`config.mk`:
```
export PLATFORM = asap7
export DESIGN_NAME = rca_seq_ctrl_flat
export DESIGN_NICKNAME = d
export VERILOG_FILES = /design/src/rtl/rca_seq_ctrl_if.sv /design/src/rtl/rca_seq_ctrl.sv /design/src/flat_wrapper.sv
export SDC_FILE = /design/constraint.sdc
export NUM_CORES = 1
export LEC_CHECK = 0
export BUFFER_PORTS_ARGS = -buffer_cell BUFx4_ASAP7_75t_R
export CAP_MARGIN = 15
export CORE_ASPECT_RATIO = 1.25
export CORE_MARGIN = 1
export CORE_UTILIZATION = 44
export CORNER = WC
export DETAILED_ROUTE_END_ITERATION = 7
export PLACE_DENSITY = 0.7
export SYNTH_ARGS = -nofsm -noshare
export SYNTH_HDL_FRONTEND = slang
export SYNTH_SLANG_ARGS = --single-unit
```
`constraint.sdc`:
```
# times in ps, capacitances in fF
create_clock -name clk -period 680 [get_ports clk]
set_input_delay 34 -clock clk [delete_from_list [all_inputs] [get_ports clk]]
set_output_delay 34 -clock clk [all_outputs]
set_load 1 [all_outputs]
```
`src/rtl/rca_seq_ctrl_if.sv`:
```
// Operand/result handshake bundle for rca_seq_ctrl.
// slave is the controller side; master is the upstream/downstream side.
interface rca_seq_ctrl_if #(
  parameter int unsigned N = 4
);
  logic         in_valid;
  logic         in_ready;
  logic [N-1:0] in_a;
  logic [N-1:0] in_b;
  logic         out_valid;
  logic         out_ready;
  logic [N-1:0] out_sum;
  logic         out_cout;

  modport master (
    output in_valid, in_a, in_b, out_ready,
    input  in_ready, out_valid, out_sum, out_cout
  );

  modport slave (
    input  in_valid, in_a, in_b, out_ready,
    output in_ready, out_valid, out_sum, out_cout
  );
endinterface

```
`src/rtl/rca_seq_ctrl.sv`:
```
// Sequential launch/settle/capture controller around an external N-bit ripple-carry adder.
// Optional RCA_SEQ_SAT_EN: saturate the captured sum to all-ones when the adder carries out.
module rca_seq_ctrl #(
  parameter int unsigned N      = 4,
  parameter int unsigned SETTLE = 2
) (
  input  logic         clk,
  input  logic         rst_n,
  rca_seq_ctrl_if.slave io,
  output logic [N-1:0] add_a,
  output logic [N-1:0] add_b,
  input  logic [N-1:0] add_s,
  input  logic         add_cout,
  output logic         busy
);

  if (SETTLE < 1 || SETTLE > 255) begin : g_bad_settle
    $error("rca_seq_ctrl: SETTLE must be in 1..255");
  end

  typedef enum logic [1:0] {
    S_IDLE,
    S_SETTLE,
    S_DONE
  } state_t;

  state_t     state;
  logic [7:0] cnt;

  // DONE can hand off to a new pair on the same edge the result is taken.
  assign io.in_ready = (state == S_IDLE) || ((state == S_DONE) && io.out_ready);

  always_ff @(posedge clk or negedge rst_n) begin
    if (!rst_n) begin
      state        <= S_IDLE;
      cnt          <= '0;
      add_a        <= '0;
      add_b        <= '0;
      io.out_sum   <= '0;
      io.out_cout  <= 1'b0;
      io.out_valid <= 1'b0;
      busy         <= 1'b0;
    end else begin
      case (state)
        S_IDLE: begin
          if (io.in_valid) begin
            add_a <= io.in_a;
            add_b <= io.in_b;
            cnt   <= 8'(SETTLE);
            busy  <= 1'b1;
            state <= S_SETTLE;
          end
        end
        S_SETTLE: begin
          if (cnt == 8'd1) begin
`ifdef RCA_SEQ_SAT_EN
            io.out_sum <= add_cout ? '1 : add_s;
`else
            io.out_sum <= add_s;
`endif
            io.out_cout  <= add_cout;
            io.out_valid <= 1'b1;
            state        <= S_DONE;
          end else begin
            cnt <= cnt - 8'd1;
          end
        end
        S_DONE: begin
          if (io.out_ready) begin
            io.out_valid <= 1'b0;
            if (io.in_valid) begin
              add_a <= io.in_a;
              add_b <= io.in_b;
              cnt   <= 8'(SETTLE);
              state <= S_SETTLE;
            end else begin
              busy  <= 1'b0;
              state <= S_IDLE;
            end
          end
        end
        default: begin
          state <= S_IDLE;
          busy  <= 1'b0;
        end
      endcase
    end
  end

endmodule
```
`src/flat_wrapper.sv`:
```
// flat-port wrapper written by rule: the top's interface ports become plain ports
module rca_seq_ctrl_flat 
#(
  parameter int unsigned N      = 4,
  parameter int unsigned SETTLE = 2
)
  (clk, rst_n, add_a, add_b, add_s, add_cout, busy, io_in_valid, io_in_a, io_in_b, io_out_ready, io_in_ready, io_out_valid, io_out_sum, io_out_cout);
  rca_seq_ctrl_if #(.N(N)) io_i ();
  input  logic clk;
  input  logic rst_n;
  output logic [N-1:0] add_a;
  output logic [N-1:0] add_b;
  input  logic [N-1:0] add_s;
  input  logic add_cout;
  output logic busy;
  input wire logic [$bits(io_i.in_valid)-1:0] io_in_valid;
  input wire logic [$bits(io_i.in_a)-1:0] io_in_a;
  input wire logic [$bits(io_i.in_b)-1:0] io_in_b;
  input wire logic [$bits(io_i.out_ready)-1:0] io_out_ready;
  output wire logic [$bits(io_i.in_ready)-1:0] io_in_ready;
  output wire logic [$bits(io_i.out_valid)-1:0] io_out_valid;
  output wire logic [$bits(io_i.out_sum)-1:0] io_out_sum;
  output wire logic [$bits(io_i.out_cout)-1:0] io_out_cout;
  assign io_i.in_valid = io_in_valid;
  assign io_i.in_a = io_in_a;
  assign io_i.in_b = io_in_b;
  assign io_i.out_ready = io_out_ready;
  assign io_in_ready = io_i.in_ready;
  assign io_out_valid = io_i.out_valid;
  assign io_out_sum = io_i.out_sum;
  assign io_out_cout = io_i.out_cout;
  rca_seq_ctrl #(.N(N), .SETTLE(SETTLE)) u_core (.clk(clk), .rst_n(rst_n), .io(io_i), .add_a(add_a), .add_b(add_b), .add_s(add_s), .add_cout(add_cout), .busy(busy));
endmodule
```
==> Yosys cells after proc, flatten, opt, wreduce, memory -nomap -nowiden <==
Index checks and enable logic that the tools add are counted.
Widths: inputs -> output; s select.
{ "op_classes": {"addsub": 1, "n_mul": 0, "div": 0, "n_lt_le_gt_ge": 0, "n_eq_ne": 8, "n_shift": 0, "n_mux": 22, "bitwise": 1, "reduce_logical": 12} }
{ "ops": {"columns": ["op", "n"], "rows": [
  ["$mux 8", 3],
  ["$pmux 8 s3", 1],
  ["$mux 4", 4],
  ["$pmux 4 s2", 2],
  ["$reduce_and 3->1", 3],
  ["$eq 8x1->1 const B", 1],
  ["$ne 2x2->1 const B", 4],
  ["$sub 8x1->8 const B", 1],
  ["$mux 1", 6],
  ["$mux 2", 3],
  ["$pmux 2 s3", 1],
  ["$reduce_and 2->1", 2],
  ["$reduce_and 4->1", 1],
  ["$reduce_bool 2->1", 2],
  ["$pmux 1 s3", 1],
  ["$reduce_bool 3->1", 1],
  ["$eq 2x1->1 const B", 1],
  ["$eq 2x2->1 const B", 1],
  ["$logic_not 2->1", 1],
  ["$ne 2x1->1 const B", 1],
  ["$pmux 1 s2", 1],
  ["$logic_and 1x1->1", 1],
  ["$logic_or 1x1->1", 1],
  ["$not 1->1", 1]
]} }
{ "totals": {"register_bits": 25, "latch_bits": 0, "ramBits": 0, "rom_bits": 0, "input_bits": 17, "out_inout_bits": 16, "wordCells": 52, "n_memories": 0} }

==> Depth between registers and ports, before layout <==
Gate-level depths: netlist (run 1).
{ "depth": {"depth_word": 3, "ltp_mapped": 7, "mapped_depth_nobuf": 5} }

==> Worst setup path after synthesis (run 1) <==
No wires, ideal clock.
{ "synth_timing": {"path_kind": "register -> register", "from": "register u_core.cnt[5]", "to": "register u_core.cnt[1]", "setup_time_ps": 10.6, "arrival_time_ps": 379.2, "required_ps": 669.4, "path_slack_ps": 290.2, "stages_incl_launch_ff": 8, "n_path_buf": 2, "synth_period_minus_slack_ps": 389.8, "path_cell_list": "DFFASRHQNx1 > AND3x1 > AND4x1 > BUFx6f > OA21x2 > INVx5 > OA211x2 > BUFx6f"} }
{ "synth_via": {"elab_chain_len": 3} }
{ "synth_rtl": {"columns": ["item", "line", "rtl"], "rows": [
  ["start, declared", "rca_seq_ctrl.sv:28", "logic [7:0] cnt;"],
  ["start signal, assigned", "rca_seq_ctrl.sv:49", "cnt <= 8'(SETTLE);"],
  ["start signal, assigned", "rca_seq_ctrl.sv:65", "cnt <= cnt - 8'd1;"],
  ["start signal, assigned", "rca_seq_ctrl.sv:74", "cnt <= 8'(SETTLE);"],
  ["$eq 8x1->1", "rca_seq_ctrl.sv:55", "if (cnt == 8'd1) begin"],
  ["$ne 2x2->1 (no line)", null, null],
  ["$reduce_and 3->1 (no line)", null, null]
]} }
Every way passes these cells.
A chain may end at the register's enable or synchronous reset.

==> Worst setup path after layout (run 1) <==
Ends and elaborated chain as after synthesis.

==> impl_metrics.env, run 1 <==
export IMPL_endpoint="u_core.cnt[1]"
export IMPL_layout_min_cycle_time_ps=406
export IMPL_rr_startpoint="u_core.cnt[5]"
export IMPL_drt_initial_drc_count=13
export IMPL_crit_arrival_ps=477
export IMPL_synthCells=128
export IMPL_slew_limit_headroom_pct=48.6
export IMPL_rsz0062_at_grt="no"
export IMPL_pwr_share_comb_pct=52.3
export IMPL_die_area_sq_um=71.5
export IMPL_ys_seq_elements=25
export IMPL_synth_cell_type_count=25
export IMPL_cts_tree="built"
export IMPL_vias=1314
export IMPL_drive_gt1_share_pct=35.5
export IMPL_setup_viol=0
export IMPL_hold_depth=3
export IMPL_rr_worst_depth=5
export IMPL_intPower_mw=0.109
export IMPL_clock_skew_final_ps=7.73
export IMPL_end_kind="flop"
export IMPL_core_sq_um=40.2
export IMPL_syn2layout_area_growth_pct=31.8
export IMPL_hpwlAfterDp_um=285
export IMPL_crit_path_start="u_core.cnt[5]"
export IMPL_p_clk_share_pct=8.3
export IMPL_yosysSeqAreaShare_pct=51.8
export IMPL_synth_area_sq_um=18.3
export IMPL_maxSlewViolCount=0
export IMPL_routedWlPerCell_um=1.48
export IMPL_drc_errors=0
export IMPL_start_util_pct=45.5
export IMPL_setup_tns_final_ps=0
export IMPL_postCtsSetupBuffers=0
export IMPL_cts_resized=0
export IMPL_max_cap_violations=0
export IMPL_die_h_um=9.21
export IMPL_p_sw_mw=0.0589
export IMPL_critPathMaxFanout=9
export IMPL_fp_dieW_um=7.77
export IMPL_synthArstFlopShare_pct=100
export IMPL_cts_buffers=3
export IMPL_clk_latency_ps=72
export IMPL_crit_cells=5
export IMPL_grt_max_degree=26
export IMPL_dp_slack_ps=280
export IMPL_required_ps=751
export IMPL_r2r_end="u_core.cnt[1]"
export IMPL_multi_input_area_sq_um=7.04
export IMPL_status="complete, no violations"
export IMPL_cp_slowest_cell="DFFASRHQNx1"
export IMPL_place_gp_congestion=0.504
export IMPL_grt_pass1_wl_um=571
export IMPL_synth_top_area_share_pct=51.8
export IMPL_ys_warn_count=1
export IMPL_max_stage_delay_ps=128
export IMPL_track_usage_pct=6.24
export IMPL_yosys_area_top_type="DFFASRHQNx1"
export IMPL_diodes=0
export IMPL_core_rowCount=26
export IMPL_cp_cell_sequence="AND3x1, AND4x1, OA21x2, INVx5, OA211x2"
export IMPL_cts_sink_count=25
export IMPL_path_clk_slew_ps=58
export IMPL_min_period_over_period_pct=59.7
export IMPL_worst_slack_ps=274
export IMPL_max_vdd_ir_drop_v=0.00329
export IMPL_seqPwrFrac_pct=39.3
export IMPL_synth_area_leaders="DFFASRHQNx1 (52%), AO21x1 (9.6%), AND2x2 (5.7%), INVx1 (5.5%), OA211x2 (4.5%)"
export IMPL_min_path_type="input pin to flop"
export IMPL_ys_flop_type="DFFASRHQNx1"
export IMPL_holdBufCountCts=3
export IMPL_grt_pass1_vias=1289
export IMPL_place_port_buffers=32
export IMPL_r2r_slack_ps=274
export IMPL_dr_pass1_iters=2
export IMPL_switching_share_pct=35.1
export IMPL_finalHoldViolCount=0
export IMPL_cts_root_buf="BUFx2"
export IMPL_regArea_sq_um=9.48
export IMPL_clock_fmax_mhz=2460
export IMPL_power_density_mw_per_mm2=6960
export IMPL_leakagePower_nw=234
export IMPL_nFillCells=224
export IMPL_final_nets=204
export IMPL_crit_family="simple AND/OR/NAND/NOR gates"
export IMPL_cp_start_kind="flop"
export IMPL_viasPerCell=5.52
export IMPL_syn_mean_instance_area_sq_um=0.143
export IMPL_synth_most_common_cell="DFFASRHQNx1"
export IMPL_finalWirelength_um=353
export IMPL_synth_common_cells="DFFASRHQNx1 (25), INVx1 (23), AO21x1 (20)"
export IMPL_ctsHtreeMaxLevel=1
export IMPL_ant_nets=0
export IMPL_clk_path_buf_depth=2
export IMPL_ioPinCount=33
export IMPL_crit_buf_inv=1
export IMPL_overflow=0
export IMPL_tightest_slew_ps=164
export IMPL_worstSetupPathType="flop to flop"
-- sequential cells by signal (all words and copies together), names as in the netlist --
register / count
u_core.io.out_valid: 1
u_core.io.out_cout: 1
u_core.busy: 1
u_core.add_b: 4
u_core.io.out_sum: 4
u_core.state: 2
u_core.add_a: 4
u_core.cnt: 8
-- through the flow --
| stage | instances | hold slack (ps) | instance area [sq um] | power [mW] | utilization [%] |
|---|---|---|---|---|---|
| after global placement | 231 | 57.1 | 23.6 | 0.152 | 58.7 |
| after CTS | 238 | 9.38 | 24.1 | 0.169 | 60.0 |
| after detailed placement | 231 | 57.6 | 23.6 | 0.155 | 58.7 |
| after global routing | 238 | 6.29 | 24.1 | 0.174 | 60.0 |
| final | 238 | 11.5 | 24.1 | 0.168 | 60.0 |
| after floorplan | 152 | 5.75 | 19.3 | 0.132 | - |
-- worst min path at each step --
stage,startpoint,end
floorplan,rst_n,u_core.add_a[0]
global placement,rst_n,u_core.add_a[2]
detailed placement,rst_n,u_core.add_a[2]
CTS,add_s[1],u_core.io.out_sum[1]
global route,add_cout,u_core.io.out_cout
finish,add_s[0],u_core.io.out_sum[0]
-- placed cells by master, fill, tap and decap left out, drive strengths merged --
master     synthesis  routed
AND2              12      12
AND3               9       9
AND4               1       1
AND5               1       1
AO21              20      20
AO32               1       1
AOI21              1       1
BUF                5      39
DFFASRHQN         25      25
INV               25      25
NAND2              5       5
NAND3              1       1
NOR2               2       2
OA21               3       3
OA211              7       7
OAI22              2       2
OR3                3       3
OR4                1       1
OR5                1       1
TIEHI              1      25
XOR2               2       2
-- kinds of logic after synthesis --
kind of cell           after synthesis  share of synthesized area (%)
AO/OA/AOI/OAI                       34                           18.6
XOR/XNOR                             2                           1.75
buffers and inverters               30                           9.41
flip-flops                          25                           51.8
other                                1                          0.239
AND/OR/NAND/NOR                     36                           18.2
-- power by group through the flow --
stage | Clock (mW) | Sequential, mW | Combinational, mW
finish | 0.0140 | 0.0660 | 0.0878
global route | 0.0154 | 0.0668 | 0.0917
CTS | 0.0145 | 0.0660 | 0.0881
detailed placement | 0 | 0.0671 | 0.0875
global placement | 0 | 0.0665 | 0.0859
floorplan | 0 | 0.0655 | 0.0670
-- layout make-up --
| cell class | count | area share (%) |
|---|---|---|
| clock buffer | 4 | 1.21 |
| sequential | 25 | 39.3 |
| multi-input combinational | 72 | 29.2 |
| tie | 25 | 4.54 |
| tap | 52 | 6.29 |
| inverter | 25 | 4.96 |
| timing repair buffer | 35 | 14.5 |
-- per-layer routing --
layer,wire (um),track usage [%],part of all wire (%),vias to the layer above
M1,-,-,-,511
M2,114,11.5,32,707
M3,194,14.4,55,78
M4,30,1.60,8.5,18
M5,14,2.44,4.0,0
M6,0,0,0,0
M7,0,0,0,-
-- tightest hold or removal path: stages --
cell and delay [ps]:
BUFx4 33, AND3x1 22, AO21x1 26
Note: power is estimated with default switching activity, not from simulation.
==> run 2: changes to the inputs <==
--- a/config.mk
+++ b/config.mk
@@ -5,6 +5,7 @@
 export SDC_FILE = /design/constraint.sdc
 export NUM_CORES = 1
 export LEC_CHECK = 0
+export ABC_AREA = 1
 export BUFFER_PORTS_ARGS = -buffer_cell BUFx4_ASAP7_75t_R
 export CAP_MARGIN = 15
 export CORE_ASPECT_RATIO = 1.25
@@ -12,7 +13,7 @@
 export CORE_UTILIZATION = 44
 export CORNER = WC
 export DETAILED_ROUTE_END_ITERATION = 7
-export PLACE_DENSITY = 0.7
+export PLACE_DENSITY = 0.72
 export SYNTH_ARGS = -nofsm -noshare
 export SYNTH_HDL_FRONTEND = slang
 export SYNTH_SLANG_ARGS = --single-unit
==> constraint.sdc (replaced) <==
# times in ps, capacitances in fF
create_clock -name clk -period 370 [get_ports clk]
set_input_delay 18.5 -clock clk [delete_from_list [all_inputs] [get_ports clk]]
set_output_delay 18.5 -clock clk [all_outputs]
set_load 1 [all_outputs]
==> run 2 against run 1 <==
Net effect: sequential share of layout area is 6.8 points lower; non-clock buffer count up 32; final cell count is 22% higher; via count up 13%; critical path type is now flop to output pin; critical endpoint is now io_in_ready.
==> impl_metrics.env, run 2 <==
export IMPL_setup_viol=0
export IMPL_yosysSeqAreaShare_pct=45.4
export IMPL_postCtsSetupBuffers=0
export IMPL_routedWlPerCell_um=1.24
export IMPL_finalHoldViolCount=0
export IMPL_ys_warn_count=1
export IMPL_tightest_slew_ps=169
export IMPL_dr_pass1_iters=2
export IMPL_syn_mean_instance_area_sq_um=0.144
export IMPL_drive_gt1_share_pct=43.0
export IMPL_drc_errors=0
export IMPL_hold_depth=4
export IMPL_min_path_type="input pin to flop"
export IMPL_synth_top_area_share_pct=45.4
export IMPL_setup_tns_final_ps=0
export IMPL_power_density_mw_per_mm2=2770
export IMPL_grt_max_degree=26
export IMPL_grt_pass1_wl_um=640
export IMPL_synth_cell_type_count=19
export IMPL_die_area_sq_um=79.2
export IMPL_ioPinCount=33
export IMPL_pwr_share_comb_pct=12.4
export IMPL_synth_area_leaders="DFFASRHQNx1 (45%), OAI21x1 (7.3%), AO21x1 (6.7%), AND2x2 (6.3%), NAND2x2 (4.9%)"
export IMPL_slew_limit_headroom_pct=47.1
export IMPL_clock_fmax_mhz=2830
export IMPL_top_register="u_core.cnt"
export IMPL_diodes=0
export IMPL_holdPathEnd="u_core.state[1]"
export IMPL_final_common_cell="BUFx2"
export IMPL_cts_buffers=3
export IMPL_clock_skew_final_ps=8.85
export IMPL_maxSlewViolCount=0
export IMPL_leakagePower_nw=367
export IMPL_synth_common_cells="DFFASRHQNx1 (25), INVx1 (22), AO21x1 (16)"
export IMPL_status="complete, no violations"
export IMPL_placed_cells=264
export IMPL_synth_most_common_cell="DFFASRHQNx1"
export IMPL_r2r_slack_ps=18
export IMPL_crit_arrival_ps=335
export IMPL_required_ps=352
export IMPL_use_m2_pct=12.1
export IMPL_start_util_pct=45.3
export IMPL_final_nets=253
export IMPL_path_clk_slew_ps=71
export IMPL_post_route_util_pct=63.2
export IMPL_busiest_layer="M3"
export IMPL_rr_startpoint="u_core.cnt[1]"
export IMPL_ys_flop_type="DFFASRHQNx1"
export IMPL_worstSetupPathType="flop to output pin"
export IMPL_synthCells=145
export IMPL_place_gp_congestion=0.490
export IMPL_overflow=0
export IMPL_rr_worst_depth=6
export IMPL_die_h_um=9.70
export IMPL_layout_min_cycle_time_ps=353
export IMPL_use_m3_pct=13.8
export IMPL_ys_seq_elements=25
export IMPL_p_clk_share_pct=34.0
export IMPL_grt_pass1_vias=1542
export IMPL_clk_latency_ps=76
export IMPL_cts_resized=0
export IMPL_place_port_buffers=32
export IMPL_yosys_area_top_type="DFFASRHQNx1"
export IMPL_switching_share_pct=29.6
export IMPL_largest_reg_flops=8
export IMPL_min_period_over_period_pct=95.4
export IMPL_core_rowCount=28
export IMPL_min_from="io_out_ready"
export IMPL_clk_path_buf_depth=2
export IMPL_end_kind="output pin"
export IMPL_syn2layout_area_growth_pct=39.5
export IMPL_viasPerCell=5.08
export IMPL_vias=1479
export IMPL_rsz0062_at_grt="no"
export IMPL_p_sw_mw=0.0239
export IMPL_fp_dieW_um=8.16
export IMPL_r2r_end="u_core.io.out_sum[2]"
export IMPL_track_usage_pct=6.13
export IMPL_seqPwrFrac_pct=53.6
export IMPL_cts_sink_count=25
export IMPL_intPower_mw=0.0565
export IMPL_cts_root_buf="BUFx2"
export IMPL_max_vdd_ir_drop_v=0.00120
export IMPL_cp_start_kind="flop"
export IMPL_ctsHtreeMaxLevel=1
export IMPL_critPathMaxFanout=4
export IMPL_hpwlAfterDp_um=281
export IMPL_final_cells=291
export IMPL_synth_area_sq_um=20.9
export IMPL_synthArstFlopShare_pct=100
export IMPL_drt_initial_drc_count=9
export IMPL_core_sq_um=46.1
export IMPL_cts_tree="built"
export IMPL_layout_common_cells="BUFx2 (38), BUFx4 (32), DFFASRHQNx1 (25), TIEHIx1 (25), INVx1 (22)"
export IMPL_max_cap_violations=0
export IMPL_grt_util_m4_pct=1.15
export IMPL_finalWirelength_um=361
export IMPL_ant_nets=0
[run 2: cell count changes after synthesis, moves of 5 or more]
cell     delta
AND3x1      -8
NAND3x1     +5
NOR2x1      +5
AOI21x1     +6
NAND2x2     +7
OAI21x1    +13
NAND2x1     +6
OA211x2     -7
[run 2: power groups by stage]
stage	registers (mW)	logic [mW]	clock network, mW
after floorplan	0.0448	0.00162	0
after CTS	0.0433	0.00992	0.0278
after global placement	0.0448	0.00664	0
after global routing	0.0433	0.0106	0.0296
final	0.0433	0.0100	0.0275
after detailed placement	0.0448	0.00672	0
[run 2: kinds of logic (layout without fill, tap and decap cells)]
kind of cell,after synthesis,count (layout),share of synthesized area [%]
AND/OR/NAND/NOR,51,51,26.5
AO/OA/AOI/OAI,37,37,18.6
other,1,25,0.209
buffers and inverters,29,95,7.82
flip-flops,25,25,45.4
XOR/XNOR,2,2,1.54
[run 2: how the worst max path moves through the flow]
stage | startpoint | endpoint | slack [ps]
final | u_core.state[0] | io_in_ready | 17
after CTS | u_core.state[0] | io_in_ready | 15
after global placement | u_core.state[1] | u_core.io.out_sum[3] | 38
after floorplan | u_core.cnt[3] | u_core.io.out_cout | 20
after detailed placement | u_core.cnt[1] | u_core.io.out_sum[2] | 29
after global routing | u_core.cnt[1] | u_core.io.out_sum[2] | 7
[run 2: worst max-delay path: stages (launching register included)]
cell and delay, ps:
DFFASRHQNx1 106, BUFx2 44, AND2x2 36, AO21x1 33
BUFx4 39
[run 2: stage by stage]
step | hold WS [ps] | power (mW) | cell area (sq um) | setup WS, ps
4_1_cts | 1.92 | 0.0811 | 29.1 | 15.4
2_1_floorplan | -9.75 | 0.0464 | 21.9 | 19.8
3_5_place_dp | 43.1 | 0.0515 | 27.2 | 29.3
5_1_grt | 0.384 | 0.0835 | 29.1 | 6.59
6_report | 1.93 | 0.0808 | 29.1 | 16.9
3_3_place_gp | 42.0 | 0.0515 | 27.2 | 38.1
[run 2: final cells by class]
cell class | instances | area, sq um
fill | 256 | 17.0
multi-input combinational | 90 | 9.74
sequential | 25 | 9.48
timing repair buffer | 67 | 5.82
tap | 56 | 1.63
tie | 25 | 1.09
inverter | 24 | 1.08
clock buffer | 3 | 0.219
clock inverter | 1 | 0.0875
[run 2: routing by layer]
layer	routed length, um	part of all wire [%]
M2	125	35
M3	201	56
M4	13	3.6
M5	20	5.5
M6	0	0
M7	0	0
[run 2: what timing repair did]
action                     in CTS  in global routing
hold buffers                   23                  0
hold endpoints to repair       38                  0
setup endpoints to repair       0                  0
==> run 3: changes to the inputs <==
--- a/config.mk
+++ b/config.mk
@@ -6,14 +6,14 @@
 export NUM_CORES = 1
 export LEC_CHECK = 0
 export ABC_AREA = 1
-export BUFFER_PORTS_ARGS = -buffer_cell BUFx4_ASAP7_75t_R
 export CAP_MARGIN = 15
 export CORE_ASPECT_RATIO = 1.25
 export CORE_MARGIN = 1
 export CORE_UTILIZATION = 44
 export CORNER = WC
 export DETAILED_ROUTE_END_ITERATION = 7
-export PLACE_DENSITY = 0.72
+export DONT_BUFFER_PORTS = 1
+export PLACE_DENSITY = 0.65
 export SYNTH_ARGS = -nofsm -noshare
 export SYNTH_HDL_FRONTEND = slang
 export SYNTH_SLANG_ARGS = --single-unit
==> run 3 against run 2 <==
Net effect: clock power down 2%; sequential power about the same; largest power group unchanged; setup slack improved by 3.9 ps; register-to-register slack improved by 3 ps; critical endpoint is now u_core.io.out_sum[3]; maximum frequency is 1.1% higher; largest cell class unchanged; core utilization down 2.9 points; critical path depth rose by 2; clock skew increased by 0.74 ps.
==> impl_metrics.env, run 3 (same netlist as run 2, synthesis figures left out) <==
export IMPL_ioPinCount=33
export IMPL_cp_start_kind="flop"
export IMPL_rr_worst_depth=6
export IMPL_grt_util_m4_pct=1.20
export IMPL_largest_reg_flops=8
export IMPL_overflow=0
export IMPL_max_stage_delay_ps=131
export IMPL_holdPathEnd="u_core.io.out_valid"
export IMPL_fp_dieW_um=8.16
export IMPL_use_m2_pct=12.6
export IMPL_setup_viol=0
export IMPL_clock_fmax_mhz=2860
export IMPL_rr_startpoint="u_core.cnt[1]"
export IMPL_track_usage_pct=6.26
export IMPL_die_area_sq_um=79.2
export IMPL_regArea_sq_um=9.48
export IMPL_tightest_slew_ps=167
export IMPL_routedWlPerCell_um=1.33
export IMPL_finalPower_mw=0.0784
export IMPL_cts_tree="built"
export IMPL_cts_buffers=3
export IMPL_final_common_cell="BUFx2"
export IMPL_diodes=0
export IMPL_status="complete, no violations"
export IMPL_min_from="io_out_ready"
export IMPL_dp_slack_ps=29.5
export IMPL_vias=1466
export IMPL_cts_sink_count=25
export IMPL_r2r_end="u_core.io.out_sum[3]"
export IMPL_clk_latency_ps=75
export IMPL_layout_min_cycle_time_ps=349
export IMPL_cp_slowest_cell="DFFASRHQNx1"
export IMPL_final_cells=284
export IMPL_hpwlAfterDp_um=273
export IMPL_top_register="u_core.cnt"
export IMPL_core_rowCount=28
export IMPL_required_ps=418
export IMPL_core_sq_um=46.1
export IMPL_slew_limit_headroom_pct=48.0
export IMPL_drc_errors=0
export IMPL_critPathMaxFanout=12
export IMPL_cts_root_buf="BUFx2"
export IMPL_hold_depth=4
export IMPL_min_path_type="input pin to flop"
export IMPL_dr_pass1_iters=2
export IMPL_grt_pass1_wl_um=651
export IMPL_multi_input_area_sq_um=9.74
export IMPL_setup_tns_final_ps=0
export IMPL_layout_common_cells="BUFx2 (59), DFFASRHQNx1 (25), TIEHIx1 (25), INVx1 (22), AO21x1 (16)"
export IMPL_power_density_mw_per_mm2=2820
export IMPL_final_nets=246
export IMPL_busiest_layer="M3"
export IMPL_max_vdd_ir_drop_v=0.000994
export IMPL_r2r_slack_ps=21
export IMPL_finalWirelength_um=379
export IMPL_end_kind="flop"
export IMPL_maxSlewViolCount=0
export IMPL_rsz0062_at_grt="no"
export IMPL_drive_gt1_share_pct=41.2
export IMPL_place_gp_congestion=0.501
export IMPL_max_cap_violations=0
export IMPL_viasPerCell=5.16
export IMPL_drt_initial_drc_count=31
export IMPL_leakagePower_nw=331
export IMPL_ant_nets=0
export IMPL_min_period_over_period_pct=94.4
export IMPL_nFillCells=243
export IMPL_crit_arrival_ps=397
export IMPL_start_util_pct=45.3
export IMPL_grt_max_degree=26
export IMPL_place_port_buffers=0
export IMPL_placed_cells=231
export IMPL_worstSetupPathType="flop to flop"
export IMPL_cp_cell_sequence="INVx2, NOR2x2, NAND2x2, NOR2x2, AO21x1, NAND2x2"
export IMPL_syn2layout_area_growth_pct=33.1
export IMPL_die_h_um=9.70
export IMPL_clk_path_buf_depth=2
export IMPL_use_m3_pct=14.0
export IMPL_ctsHtreeMaxLevel=1
export IMPL_finalHoldViolCount=0
export IMPL_path_clk_slew_ps=70
export IMPL_clock_skew_final_ps=9.59
export IMPL_worst_slack_ps=20.8
export IMPL_grt_pass1_vias=1557
-- run 3: critical path: cells and delay by family, from the launching register on --
kind                   cells  cell delay, ps
DFF                        1             131
and+or+nand+nor            4             109
buffers and inverters      1              27
AOI/OAI and AO/OA          1              53
-- run 3: routing by layer --
layer | part of all wire [%] | routed length, um
M7 | 0 | 0
M6 | 0 | 0
M3 | 54 | 205
M5 | 5.3 | 20
M2 | 36 | 136
M4 | 4.5 | 17
-- run 3: cell type report --
class | count | share of cell area (%)
Clock inverter | 1 | 0.314
Tap cell | 56 | 5.87
Timing Repair Buffer | 60 | 16.1
Clock buffer | 3 | 0.786
Sequential cell | 25 | 34.1
Tie cell | 25 | 3.93
Inverter | 24 | 3.88
Multi-Input combinational cell | 90 | 35.0
-- run 3: what timing repair did --
item | in CTS | in global routing
endpoints found under the hold margin | 43 | 1
hold buffers | 45 | 1
resized for setup | 0 | 1
setup buffers | 0 | 3
endpoints found under the setup margin | 0 | 3
-- run 3: metrics by stage --
stage               hold slack (ps)  cell area (sq um)  util, %
floorplan                     -9.75               21.9        -
global placement              -8.99               23.8     51.6
detailed placement            -9.11               23.8     51.6
CTS                           0.382               27.4     59.4
global route                   1.47               27.8     60.3
finish                         4.68               27.8     60.3
-- run 3: worst max path at each step --
| stage | slack, ps | to | depth (start not counted) | startpoint |
|---|---|---|---|---|
| floorplan | 20 | u_core.io.out_cout | 6 | u_core.cnt[3] |
| global placement | 36 | u_core.io.out_sum[2] | 6 | u_core.cnt[1] |
| detailed placement | 30 | u_core.io.out_sum[3] | 6 | u_core.cnt[1] |
| CTS | 12 | u_core.io.out_sum[1] | 6 | u_core.state[0] |
| global route | 5 | u_core.io.out_sum[3] | 6 | u_core.cnt[1] |
| finish | 21 | u_core.io.out_sum[3] | 6 | u_core.cnt[1] |
-- run 3: report_power, final --
part / leakage (nW) / internal [mW] / switching [mW]
Sequential: 60.7 / 0.0433 / 0
Combinational: 266 / 0.00373 / 0.00413
Clock: 4.24 / 0.00778 / 0.0191
